**src/rtl/rv32_pkg.sv**
```systemverilog
`default_nettype none
// ============================================================================
// Module   : rv32_pkg
// Brief    : Shared opcodes, encodings, control-word indices and field types
//            for the RV32 pipelined control unit.
// Revision : 1.0
// ============================================================================
package rv32_pkg;

    localparam logic [6:0] OP_R      = 7'b0110011;
    localparam logic [6:0] OP_IMM    = 7'b0010011;
    localparam logic [6:0] OP_LOAD   = 7'b0000011;
    localparam logic [6:0] OP_STORE  = 7'b0100011;
    localparam logic [6:0] OP_BRANCH = 7'b1100011;

    localparam logic [1:0] IMM_I = 2'b00;
    localparam logic [1:0] IMM_S = 2'b01;
    localparam logic [1:0] IMM_B = 2'b10;

    localparam logic [3:0] ALU_ADD = 4'b0000;
    localparam logic [3:0] ALU_SUB = 4'b1000;

    localparam logic [2:0] F3_WORD = 3'b010;
    localparam logic [2:0] F3_BEQ  = 3'b000;
    localparam logic [2:0] F3_BNE  = 3'b001;
    localparam logic [2:0] F3_SR   = 3'b101;

    localparam int CTRL_W        = 13;
    localparam int CTRL_PCSEL    = 0;
    localparam int CTRL_REGWRITE = 1;
    localparam int CTRL_RSV_HI   = 2;
    localparam int CTRL_RSV_LO   = 3;
    localparam int CTRL_IMM_HI   = 4;
    localparam int CTRL_IMM_LO   = 5;
    localparam int CTRL_ALUSRC   = 6;
    localparam int CTRL_ALUOP_HI = 7;
    localparam int CTRL_ALUOP_LO = 10;
    localparam int CTRL_MEMWRITE = 11;
    localparam int CTRL_MEM2REG  = 12;

    // A taken branch discards the word in D now and the one fetched next
    localparam logic [1:0] SQUASH_LEN = 2'd2;

    typedef struct packed {
        logic       valid;
        logic       branch;
        logic       bne;
        logic       alusrc;
        logic [3:0] aluop;
        logic       regwrite;
        logic       memwrite;
        logic       mem2reg;
        logic [1:0] imm;
    } dec_t;

    typedef struct packed {
        logic       valid;
        logic       branch;
        logic       bne;
        logic       alusrc;
        logic [3:0] aluop;
        logic       regwrite;
        logic       memwrite;
        logic       mem2reg;
    } ex_t;

    typedef struct packed {
        logic valid;
        logic regwrite;
        logic memwrite;
        logic mem2reg;
    } mw_t;

endpackage
`default_nettype wire

```
**src/rtl/rv32_ctrl_pipe_if.sv**
```systemverilog
`default_nettype none
// ============================================================================
// Module   : rv32_ctrl_pipe_if
// Brief    : Instruction/flag inputs and control-word outputs of the control unit.
// Revision : 1.0
// ============================================================================
interface rv32_ctrl_pipe_if #(
    parameter int XLEN = 32
);
    import rv32_pkg::*;

    logic [31:0]       inst;
    logic              alu_zero;
    logic [0:CTRL_W-1] ctrl;
    logic              illegal;
    logic [XLEN-1:0]   instret;

    modport master (
        output inst,
        output alu_zero,
        input  ctrl,
        input  illegal,
        input  instret
    );

    modport slave (
        input  inst,
        input  alu_zero,
        output ctrl,
        output illegal,
        output instret
    );

endinterface
`default_nettype wire

```
**src/rtl/rv32_decode.sv**
```systemverilog
`default_nettype none
// ============================================================================
// Module   : rv32_decode
// Brief    : Combinational opcode/funct decode into control fields plus an
//            illegal-instruction indication; illegal words decode as bubbles.
// Revision : 1.0
// ============================================================================
module rv32_decode
    import rv32_pkg::*;
(
    input  wire logic [6:0] opcode,
    input  wire logic [2:0] funct3,
    input  wire logic       bit30,
    output dec_t            dec,
    output logic            illegal
);

    always_comb begin
        dec     = '0;
        illegal = 1'b0;
        case (opcode)
            OP_R: begin
                dec.valid    = 1'b1;
                dec.aluop    = {bit30, funct3};
                dec.regwrite = 1'b1;
            end
            OP_IMM: begin
                // Only shifts use bit 30 as an opcode modifier; elsewhere it is immediate data
                dec.valid    = 1'b1;
                dec.aluop    = {bit30 & (funct3 == F3_SR), funct3};
                dec.alusrc   = 1'b1;
                dec.regwrite = 1'b1;
            end
            OP_LOAD: begin
                if (funct3 == F3_WORD) begin
                    dec.valid    = 1'b1;
                    dec.aluop    = ALU_ADD;
                    dec.alusrc   = 1'b1;
                    dec.regwrite = 1'b1;
                    dec.mem2reg  = 1'b1;
                end else begin
                    illegal = 1'b1;
                end
            end
            OP_STORE: begin
                if (funct3 == F3_WORD) begin
                    dec.valid    = 1'b1;
                    dec.imm      = IMM_S;
                    dec.aluop    = ALU_ADD;
                    dec.alusrc   = 1'b1;
                    dec.memwrite = 1'b1;
                end else begin
                    illegal = 1'b1;
                end
            end
            OP_BRANCH: begin
                if (funct3 == F3_BEQ || funct3 == F3_BNE) begin
                    dec.valid  = 1'b1;
                    dec.imm    = IMM_B;
                    dec.aluop  = ALU_SUB;
                    dec.branch = 1'b1;
                    dec.bne    = (funct3 == F3_BNE);
                end else begin
                    illegal = 1'b1;
                end
            end
            default: illegal = 1'b1;
        endcase
    end

endmodule
`default_nettype wire

```
**src/rtl/rv32_ctrl_pipe.sv**
```systemverilog
`default_nettype none
// ============================================================================
// Module   : rv32_ctrl_pipe
// Brief    : Three-stage control pipeline: decode, EX/MW control registers,
//            branch squash, sticky illegal flag and retire counter.
// Revision : 1.0
// ============================================================================
module rv32_ctrl_pipe
    import rv32_pkg::*;
#(
    parameter int XLEN = 32
) (
    input  wire logic         clk,
    input  wire logic         rst,
    rv32_ctrl_pipe_if.slave   bus
);

    dec_t            w_dec;
    logic            w_dec_illegal;
    logic            w_taken;
    logic [1:0]      w_squash_cnt;
    logic            w_squash;

    ex_t             r_ex;
    mw_t             r_mw;
    logic [1:0]      r_squash_cnt;
    logic            r_illegal;
    logic [XLEN-1:0] r_instret;

    rv32_decode u_decode (
        .opcode  (bus.inst[6:0]),
        .funct3  (bus.inst[14:12]),
        .bit30   (bus.inst[30]),
        .dec     (w_dec),
        .illegal (w_dec_illegal)
    );

    assign w_taken = r_ex.branch & (r_ex.bne ? ~bus.alu_zero : bus.alu_zero);

    // A taken branch opens the window in its own cycle, so the D word alongside it is discarded too
    assign w_squash_cnt = w_taken ? SQUASH_LEN : r_squash_cnt;
    assign w_squash     = (w_squash_cnt != 2'd0);

    always_ff @(posedge clk) begin
        if (rst) begin
            r_ex         <= '0;
            r_mw         <= '0;
            r_squash_cnt <= 2'd0;
            r_illegal    <= 1'b0;
            r_instret    <= '0;
        end else begin
            if (w_squash) begin
                r_ex <= '0;
            end else begin
                r_ex.valid    <= w_dec.valid;
                r_ex.branch   <= w_dec.branch;
                r_ex.bne      <= w_dec.bne;
                r_ex.alusrc   <= w_dec.alusrc;
                r_ex.aluop    <= w_dec.aluop;
                r_ex.regwrite <= w_dec.regwrite;
                r_ex.memwrite <= w_dec.memwrite;
                r_ex.mem2reg  <= w_dec.mem2reg;
            end

            r_mw.valid    <= r_ex.valid;
            r_mw.regwrite <= r_ex.regwrite & ~r_ex.branch;
            r_mw.memwrite <= r_ex.memwrite & ~r_ex.branch;
            r_mw.mem2reg  <= r_ex.mem2reg  & ~r_ex.branch;

            r_squash_cnt <= w_squash ? (w_squash_cnt - 2'd1) : 2'd0;

            if (w_dec_illegal && !w_squash) begin
                r_illegal <= 1'b1;
            end

            if (r_mw.valid) begin
                r_instret <= r_instret + XLEN'(1);
            end
        end
    end

    always_comb begin
        bus.ctrl                                = '0;
        bus.ctrl[CTRL_PCSEL]                    = w_taken;
        bus.ctrl[CTRL_REGWRITE]                 = r_mw.regwrite;
        bus.ctrl[CTRL_IMM_HI:CTRL_IMM_LO]       = w_dec.imm;
        bus.ctrl[CTRL_ALUSRC]                   = r_ex.alusrc;
        bus.ctrl[CTRL_ALUOP_HI:CTRL_ALUOP_LO]   = r_ex.aluop;
        bus.ctrl[CTRL_MEMWRITE]                 = r_mw.memwrite;
        bus.ctrl[CTRL_MEM2REG]                  = r_mw.mem2reg;
    end

    assign bus.illegal = r_illegal;
    assign bus.instret = r_instret;

endmodule
`default_nettype wire

```
**src/flat_wrapper.sv**
```systemverilog
// flat-port wrapper written by rule: the top's interface ports become plain ports
module rv32_ctrl_pipe_flat import rv32_pkg::*;
#(
    parameter int XLEN = 32
)
  (clk, rst, bus_inst, bus_alu_zero, bus_ctrl, bus_illegal, bus_instret);
  rv32_ctrl_pipe_if #(.XLEN(XLEN)) bus_i ();
  input  wire logic clk;
  input  wire logic rst;
  input wire logic [$bits(bus_i.inst)-1:0] bus_inst;
  input wire logic [$bits(bus_i.alu_zero)-1:0] bus_alu_zero;
  output wire logic [$bits(bus_i.ctrl)-1:0] bus_ctrl;
  output wire logic [$bits(bus_i.illegal)-1:0] bus_illegal;
  output wire logic [$bits(bus_i.instret)-1:0] bus_instret;
  assign bus_i.inst = bus_inst;
  assign bus_i.alu_zero = bus_alu_zero;
  assign bus_ctrl = bus_i.ctrl;
  assign bus_illegal = bus_i.illegal;
  assign bus_instret = bus_i.instret;
  rv32_ctrl_pipe #(.XLEN(XLEN)) u_core (.clk(clk), .rst(rst), .bus(bus_i));
endmodule
```
**config.mk**
```make
export PLATFORM = asap7
export DESIGN_NAME = rv32_ctrl_pipe_flat
export DESIGN_NICKNAME = d
export VERILOG_FILES = /design/src/rtl/rv32_pkg.sv /design/src/rtl/rv32_ctrl_pipe_if.sv /design/src/rtl/rv32_decode.sv /design/src/rtl/rv32_ctrl_pipe.sv /design/src/flat_wrapper.sv
export SDC_FILE = /design/constraint.sdc
export NUM_CORES = 1
export LEC_CHECK = 0
export BUFFER_PORTS_ARGS = -buffer_cell BUFx2_ASAP7_75t_R
export CAP_MARGIN = 20
export CORE_MARGIN = 2
export CORE_UTILIZATION = 39
export CORNER = TC
export DETAILED_ROUTE_END_ITERATION = 8
export GPL_TIMING_DRIVEN = 1
export SKIP_CTS_REPAIR_TIMING = 1
export SYNTH_ARGS = -nofsm -noshare
export SYNTH_HDL_FRONTEND = slang
export SYNTH_HIERARCHICAL = 1
export SYNTH_MINIMUM_KEEP_SIZE = 0
export SYNTH_SLANG_ARGS = --single-unit
```
**constraint.sdc**
```tcl
# times in ps, capacitances in fF
create_clock -name clk -period 310 [get_ports clk]
set_input_delay 46.5 -clock clk [delete_from_list [all_inputs] [get_ports clk]]
set_output_delay 46.5 -clock clk [all_outputs]
set_load 1 [all_outputs]
```
* After elaboration in Yosys (flattened, before gate mapping)
Cells that the tools add are included.
** Word-level totals
- Register bits :: 50
- Input bits :: 35
- Output and inout bits :: 46
- Word-level logic and storage cells :: 67
** Operators by class
- Add/sub/neg operators :: 2
- Eq/ne operators :: 8
- Muxes and demuxes :: 17
- Bitwise gates (word level) :: 12
- Reductions and logical operators :: 13
** Operators by type and width (number)
- $add A32 B1 Y32 const B :: 1
- $pmux W4 S5 :: 1
- $eq A7 B6 Y1 const B :: 2
- $pmux W1 S3 :: 3
- $reduce_or A3 Y1 :: 3
- $reduce_or A2 Y1 :: 4
- $eq A7 B2 Y1 const B :: 1
- $eq A7 B5 Y1 const B :: 1
- $eq A7 B7 Y1 const B :: 1
- $not A1 Y1 :: 7
- $mux W6 :: 1
- $and A1 B1 Y1 :: 5
- $mux W1 :: 5
- $mux W5 :: 1
- $mux W2 :: 2
- $mux W4 :: 1
- $pmux W2 S2 :: 1
- $reduce_or A4 Y1 :: 1
- $eq A3 B1 Y1 const B :: 1
- $eq A3 B2 Y1 const B :: 1
- $eq A3 B3 Y1 const B :: 1
- $logic_not A3 Y1 :: 1
- $mux W3 :: 1
- $pmux W1 S2 :: 1
- other kinds (5) :: 5

* Depth between registers and ports, before layout
Gate-level depths: netlist of run 1.
- Depth after elaboration :: 7
- Depth in mapped cells :: 6
- Gate-level depth less buffers :: 4

* Hierarchy
Netlist of run 1, hierarchy kept.
** Modules (own cells, without submodules)
- rv32_ctrl_pipe :: times used 1, cells each 254, area each 32.557 um^2, seq. area each 14.580 um^2
- rv32_decode :: times used 1, cells each 32, area each 3.018 um^2, seq. area each 0.000 um^2

* Worst setup path before layout of run 1
Ideal clock, no wire load.
- Path type :: register -> register
- Start point :: reg u_core.r_instret[0], in the netlist u_core/bus.instret[0]
- End point :: reg u_core.r_instret[25], in the netlist u_core/bus.instret[25]
- Library setup time :: 21.6 ps
- Data arrival time :: 258.7 ps
- Required time :: 288.4 ps
- Slack :: 29.8 ps
- Stages on the path, launching flop included :: 7
- Path buffers :: 2
- Period minus slack after synthesis :: 280.2 ps
- Cell sequence :: DFFHQNx1 -> OR5x1 -> BUFx3 -> OR3x1 -> BUFx2 -> OR3x1 -> AOI21x1
** On the way
- Longest elaborated chain between the ends :: 1
** Ends and longest elaborated chain
- from (decl) :: RTL line rv32_ctrl_pipe.sv:28 : logic [XLEN-1:0] r_instret;
- from (signal assigned) :: RTL line rv32_ctrl_pipe.sv:77 : r_instret <= r_instret + XLEN'(1);
- $add A32 B1 Y32 :: RTL line rv32_ctrl_pipe.sv:77
No other way between the ends.
A chain may end at the register's enable or synchronous reset.

* Worst setup path in the final report of run 1
- Start point :: reg u_core.r_instret[2], in the netlist u_core/bus.instret[2]
- End point :: reg u_core.r_instret[25], in the netlist u_core/bus.instret[25]
Same word-level chain as after synthesis.

==> metrics.md, run 1 <==
| Metric | Value |
|---|---|
| Status | `complete, no violations` |
| Die Area | `approximately 180 sq um` |
| Number of fillers in the final layout | `490` |
| Startpoint types | `register` |
| Arrival @ worst endpoint | `approximately 330 ps` |
| Synthesized flop and latch total | `50` |
| Vias per cell | `5.97` |
| Die height | `13.6 um` |
| Grt ovf | `0` |
| Leakage | `~40 nW` |
| Vias | `2,431` |
| Clk sinks | `50` |
| Peak supply drop | `0.00188 V` |
| DRT Pass-1 Iters | `4` |
| Synth cell types | `35` |
| Footprint of the multi-input gates | `16.7 sq um` |
| Max Buffers Root-to-Sink | `2` |
| Synthesized area per cell | `0.124 sq um` |
| # IOs | `around 80` |
| Routed Antenna Nets | `0` |
| Final Slew Violations | `0` |
| Relative slew slack | `0.742` |
| Period utilisation layout | `0.941` |
| Number of buffers created by CTS | `5` |
| Wl on M2 | `258 um` |
| Final number of setup-violating endpoints | `0` |
| YS warnings | `34` |
| Core ar. | `86.8 sq um` |
| Seq/Total Area, Yosys | `0.410` |
| Ranking of synthesized cells by area | `DFFHQNx1 41%, INVx1 6.1%, AND2x2 5.2%` |
| Crit-path max FO | `11` |
| Die X | `13.6 um` |
| Max frequency | `3430 MHz` |
| Post-Syn Instances | `around 290` |
| H-tree levels | `2` |
| Min cycle time layout | `292 ps` |
| Hold Path Stages | `2` |
| P_sw | `a little under 0.07 mW` |
| Asr flop ratio synth | `0` |
| Area Overhead vs Synth | `17.0%` |
| Vias in the first global route | `roughly 2,300` |
| Post-place setup slack | `~27 ps` |
| Post-route clock skew | `about 6.6 ps` |
| Number of remaining DRC errors | `0` |
| Max-cap viol count | `0` |
| Setup CP Type | `register to register` |
| Worst skew pair latency | `57 ps` |
| Routed wl M3 | `311 um` |
| Gr usage total | `0.0454` |
| Register area | `between 10 and 15 sq um` |
| Seq pwr share | `0.626` |
| Worst-path clk slew | `44 ps` |
| Worst Max-Slew Pin Slew | `about 83 ps` |
| Post-synth top area share | `0.410` |
| Initial Util | `0.410` |
| Power Internal | `0.235 mW` |
| Class of the worst hold path | `input pin to register` |
| PD cells | `7270 nW/um^2` |
| Final hold vios | `0` |
| Rows | `34` |
| RSZ-0062 raised after global routing | `false` |
| CTS tree | `done` |
| Share of layout cells above drive strength 1 | `0.389` |
| Largest net degree at the start of global routing | `31` |
| Post-DP HPWL | `539 um` |
| Port bufs | `57` |
| Main synth FF type | `DFFHQNx1` |
| Final GP Congestion | `0.538` |
| Critical Path Sink Type | `register` |
| Reg2Reg Depth | `6` |
| Final nets | `between 300 and 400` |
| Final wirelength | `~670 um` |
| Ant. Diodes | `0` |
| Sw Share | `0.225` |
| Drt initial violations | `43` |
| M4 routed WL | `between 60 and 70 um` |
| Fin worst setup slack | `18.4 ps` |
| Leading area contributor after synthesis | `DFFHQNx1` |
| Clk root buf | `BUFx2` |
| CP Data Required Time | `350 ps` |
| Combinational group share of total power | `0.052` |
| Mapped cell area | `35.6 sq um` |
| WL per Instance | `1.65 um` |
| Final TNS setup | `0 ps` |
| Clock share of power | `0.322` |
| First-pass GRT wire length | `1100 um` |
==> placed cells by master (no fill, tap or decap), drive strengths merged <==
cell type  count
BUF           78
INV           51
DFFHQN        50
AND2          21
AND3          19
OR4           13
NOR2          13
OR3           12
OAI21         12
NAND2         10
OR2            8
OA21           7
OR5            6
OA211          5
NOR3           5
AND5           4
AOI21          4
AO32           4
OA31           3
AND4           3
XOR2           2
XNOR2          2
AO21           2
TIELO          2
AOI221         1
AOI211         1
AO22           1
==> state kept, by name, indices dropped and copies added, names as in the netlist <==
signal and count:
u_core/r_ex 6, u_core/r_mw 1, u_core/bus.instret 32, u_core/bus.ctrl 8, u_core/r_squash_cnt 2, u_core/bus.illegal 1
==> logic make-up (layout without fill, tap and decap cells) <==
family                    count (synthesis)  after routing  synth area share
buffers and inverters                    77            129             0.120
and+or+nand+nor                         114            114             0.311
other                                     1              2           0.00123
xor gates and xnor gates                  4              4            0.0180
AOI/OAI and AO/OA                        40             40             0.140
DFF                                      50             50             0.410
==> per-stage QoR <==
| step | util | cells | instance area [sq um] | hold slack (ps) | total power, mW |
|---|---|---|---|---|---|
| floorplan | - | 287 | 35.6 | 48.6 | 0.209 |
| global placement | 0.471 | 399 | 40.9 | 49.2 | 0.214 |
| detailed placement | 0.471 | 399 | 40.9 | 49.7 | 0.214 |
| CTS | 0.480 | 407 | 41.6 | 11.8 | 0.305 |
| global route | 0.480 | 407 | 41.6 | 10.2 | 0.311 |
| finish | 0.480 | 407 | 41.6 | 13.9 | 0.303 |
==> path summary, 6_finish.rpt <==
kind                         start  slack (ps)                      to
min                            rst          14  u_core/bus.instret[25]
min reg2reg        u_core/r_ex[10]          44          u_core/r_mw[3]
max reg2reg  u_core/bus.instret[2]          18  u_core/bus.instret[25]
max          u_core/bus.instret[2]          18  u_core/bus.instret[25]
==> layer usage <==
metal	part of all wire	up-vias	track usage
M1	-	1039	-
M2	0.38	1241	0.0921
M3	0.46	119	0.0893
M4	0.10	32	0.0240
M5	0.049	0	0.0166
M6	0	0	0
M7	0	-	0
==> Yosys cell counts (all sizes together), types with 3 or more instances <==
master	n
AND3	19
OA21	7
AO32	4
OA211	5
DFFHQN	50
OR2	8
NAND2	10
AOI21	4
BUF	26
INV	51
NOR2	13
OA31	3
AND5	4
OR4	13
OAI21	12
AND2	21
NOR3	5
AND4	3
OR3	12
OR5	6
==> critical path, stage by stage (launching register included) <==
cell,delay (ps)
DFFHQNx1,71
OR5x1,56
BUFx3,30
OR3x1,35
BUFx3,32
OR3x1,36
AOI21x1,12
==> cell type report <==
cell class,count,share of cell area
timing repair buffer,70,0.127
tap,68,0.0476
inverter,51,0.0539
sequential,50,0.350
tie,2,0.00210
multi-input combinational,158,0.401
clock buffer,8,0.0182
==> power by group through the flow <==
stage / registers (mW) / logic, mW / clock network (mW)
floorplan: 0.199 / 0.0108 / 0
global placement: 0.198 / 0.0159 / 0
detailed placement: 0.199 / 0.0159 / 0
CTS: 0.190 / 0.0159 / 0.0998
global route: 0.190 / 0.0168 / 0.105
finish: 0.190 / 0.0158 / 0.0975
Note: power is estimated with default switching activity, not from simulation.
==> inputs of run 2 (changes only) <==
Settings changed: BUFFER_PORTS_ARGS -buffer_cell BUFx2_ASAP7_75t_R to not set, DONT_BUFFER_PORTS set to 1.
==> run 2 against run 1 <==
Fmax increased by 1.0%. Sequential power hardly changed. Flip-flop and latch count unchanged. Non-clock buffer count fell by 51. Critical path type unchanged.
==> metrics.md, run 2 (same netlist as run 1, synthesis figures left out) <==
| Metric | Value |
|---|---|
| Min cycle time layout | `289 ps (-2.88 ps)` |
| Clock share of power | `0.344 (+0.022)` |
| Die Area | `184 sq um (unchanged)` |
| WL per Instance | `1.90 um (+15%)` |
| Vias per cell | `6.49 (+8.6%)` |
| H-tree levels | `2 (unchanged)` |
| Final wirelength | `675 um (+0.60%)` |
| Relative slew slack | `0.730 (-0.0123)` |
| RSZ-0062 raised after global routing | `false` |
| Combinational group share of total power | `0.038 (-0.014)` |
| Number of buffers created by CTS | `5 (unchanged)` |
| Number of remaining DRC errors | `0 (unchanged)` |
| Clk sinks | `50 (unchanged)` |
| M4 routed WL | `80 um (+19%)` |
| P_sw | `0.0680 mW (-0.30%)` |
| Leakage | `33.4 nW (-15%)` |
| Share of layout cells above drive strength 1 | `0.281 (-0.108)` |
| Die height | `13.6 um (unchanged)` |
| Max Buffers Root-to-Sink | `2 (unchanged)` |
| Period utilisation layout | `0.931 (-0.00928)` |
| First-pass GRT wire length | `1090 um (-0.36%)` |
| # IOs | `81 (unchanged)` |
| Wl on M2 | `252 um (-2.3%)` |
| CTS tree | `done` |
| Class of the worst hold path | `input pin to register` |
| Final TNS setup | `0 ps (unchanged)` |
| Post-DP HPWL | `527 um (-2.2%)` |
| Status | `complete, no violations` |
| Startpoint types | `register` |
| Rows | `34 (unchanged)` |
| Power Internal | `0.239 mW (+1.8%)` |
| CP Data Required Time | `356 ps (+6 ps)` |
| Setup CP Type | `register to register` |
| Worst-path clk slew | `45 ps (+2 ps)` |
| DRT Pass-1 Iters | `2 (-2)` |
| Grt ovf | `0 (unchanged)` |
| Area Overhead vs Synth | `6.93%` |
| Die X | `13.6 um (unchanged)` |
| Worst skew pair latency | `58 ps (about the same)` |
| Initial Util | `0.410 (unchanged)` |
| Final Slew Violations | `0 (unchanged)` |
| Final number of setup-violating endpoints | `0 (unchanged)` |
| Final hold vios | `0 (unchanged)` |
| Drt initial violations | `79 (+84%)` |
| Final nets | `322 (-14%)` |
| Total power | `0.307 mW (+1.3%)` |
| Seq pwr share | `0.618 (-0.008)` |
| Vias | `2,309 (-5.0%)` |
| Worst Max-Slew Pin Slew | `86.4 ps (+3.95 ps)` |
| Crit-path max FO | `6 (-5)` |
| Critical Path Sink Type | `register` |
| Core ar. | `86.8 sq um (unchanged)` |
| Routed wl M3 | `306 um (-1.6%)` |
| Arrival @ worst endpoint | `334 ps (+3 ps)` |
| Ant. Diodes | `0 (unchanged)` |
| Routed Antenna Nets | `0 (unchanged)` |
| Most frequent cells in the layout | `50 x INVx1, 50 x DFFHQNx1, 21 x AND2x2` |
| Vias in the first global route | `2,230 (-4.2%)` |
| Max frequency | `3460 MHz (+1.0%)` |
| Sw Share | `0.222 (-0.00355)` |
| PD cells | `8070 nW/um^2 (+11%)` |
| Final GP Congestion | `0.541 (+0.48%)` |
| Peak supply drop | `0.00175 V (-6.9%)` |
| Max reg flops | `32 (unchanged)` |
| Clk root buf | `BUFx2` |
| Largest net degree at the start of global routing | `31 (unchanged)` |
| Post-route clock skew | `5.70 ps (-0.939 ps)` |
| Gr usage total | `0.0462 (+0.000822)` |
| Port bufs | `0 (-100%)` |
| Max-cap viol count | `0 (unchanged)` |
run 2: changes by cell type in the layout (fill, tap and decap cells not counted):
cell | previous run | this run
BUFx4f | 1 | 0
BUFx2 | 63 | 9
BUFx10 | 1 | 2
BUFx3 | 13 | 15
INVx3 | 0 | 1
run 2: area by class of cell:
| type | count | area [sq um] |
|---|---|---|
| clock inverter | 1 | 0.0729 |
| multi-input combinational | 158 | 16.7 |
| timing repair buffer | 19 | 1.60 |
| tie | 2 | 0.0875 |
| clock buffer | 7 | 0.773 |
| fill | 462 | 48.7 |
| inverter | 51 | 2.25 |
| tap | 68 | 1.98 |
| sequential | 50 | 14.6 |
run 2: routing by layer:
layer / GRT usage / part of all wire
M2: 0.0922 / 0.37
M3: 0.0885 / 0.45
M4: 0.0258 / 0.12
M5: 0.0206 / 0.052
M6: 0 / 0
M7: 0 / 0
run 2: power groups by stage:
stage / Sequential [mW] / Clock, mW / Combinational (mW)
global placement: 0.199 / 0 / 0.0100
CTS: 0.190 / 0.108 / 0.0102
detailed placement: 0.199 / 0 / 0.0101
finish: 0.190 / 0.105 / 0.0118
global route: 0.190 / 0.113 / 0.0126
floorplan: 0.199 / 0 / 0.0108
run 2: worst max-delay path, stage by stage (launching register included):
cell	delay, ps
DFFHQNx1	72
OR5x1	68
OR4x1	59
BUFx3	34
NOR2x1	17
AO32x1	26
run 2: through the flow:
| stage | instance area (sq um) | hold WS (ps) | std cells | utilization | worst slack (ps) |
|---|---|---|---|---|---|
| floorplan | 35.6 | 48.6 | 287 | - | 29.8 |
| global placement | 36.9 | 42.7 | 344 | 0.425 | 25.5 |
| detailed placement | 36.9 | 42.8 | 344 | 0.425 | 25.2 |
| CTS | 37.7 | -29.8 | 352 | 0.435 | 21.2 |
| global route | 38.0 | 2.19 | 356 | 0.438 | 12.0 |
| finish | 38.0 | 7.11 | 356 | 0.438 | 21.3 |
run 2: worst paths after layout:
check / start / end / slack (ps) / cells after the start
worst max-delay path: u_core/bus.instret[2] / u_core/bus.instret[29] / 21 / 5
worst max register to register: u_core/bus.instret[2] / u_core/bus.instret[29] / 21 / 5
worst min-delay path: bus_inst[6] / u_core/bus.ctrl[6] / 7 / 3
worst min register to register: u_core/r_ex[10] / u_core/r_mw[3] / 48 / 1
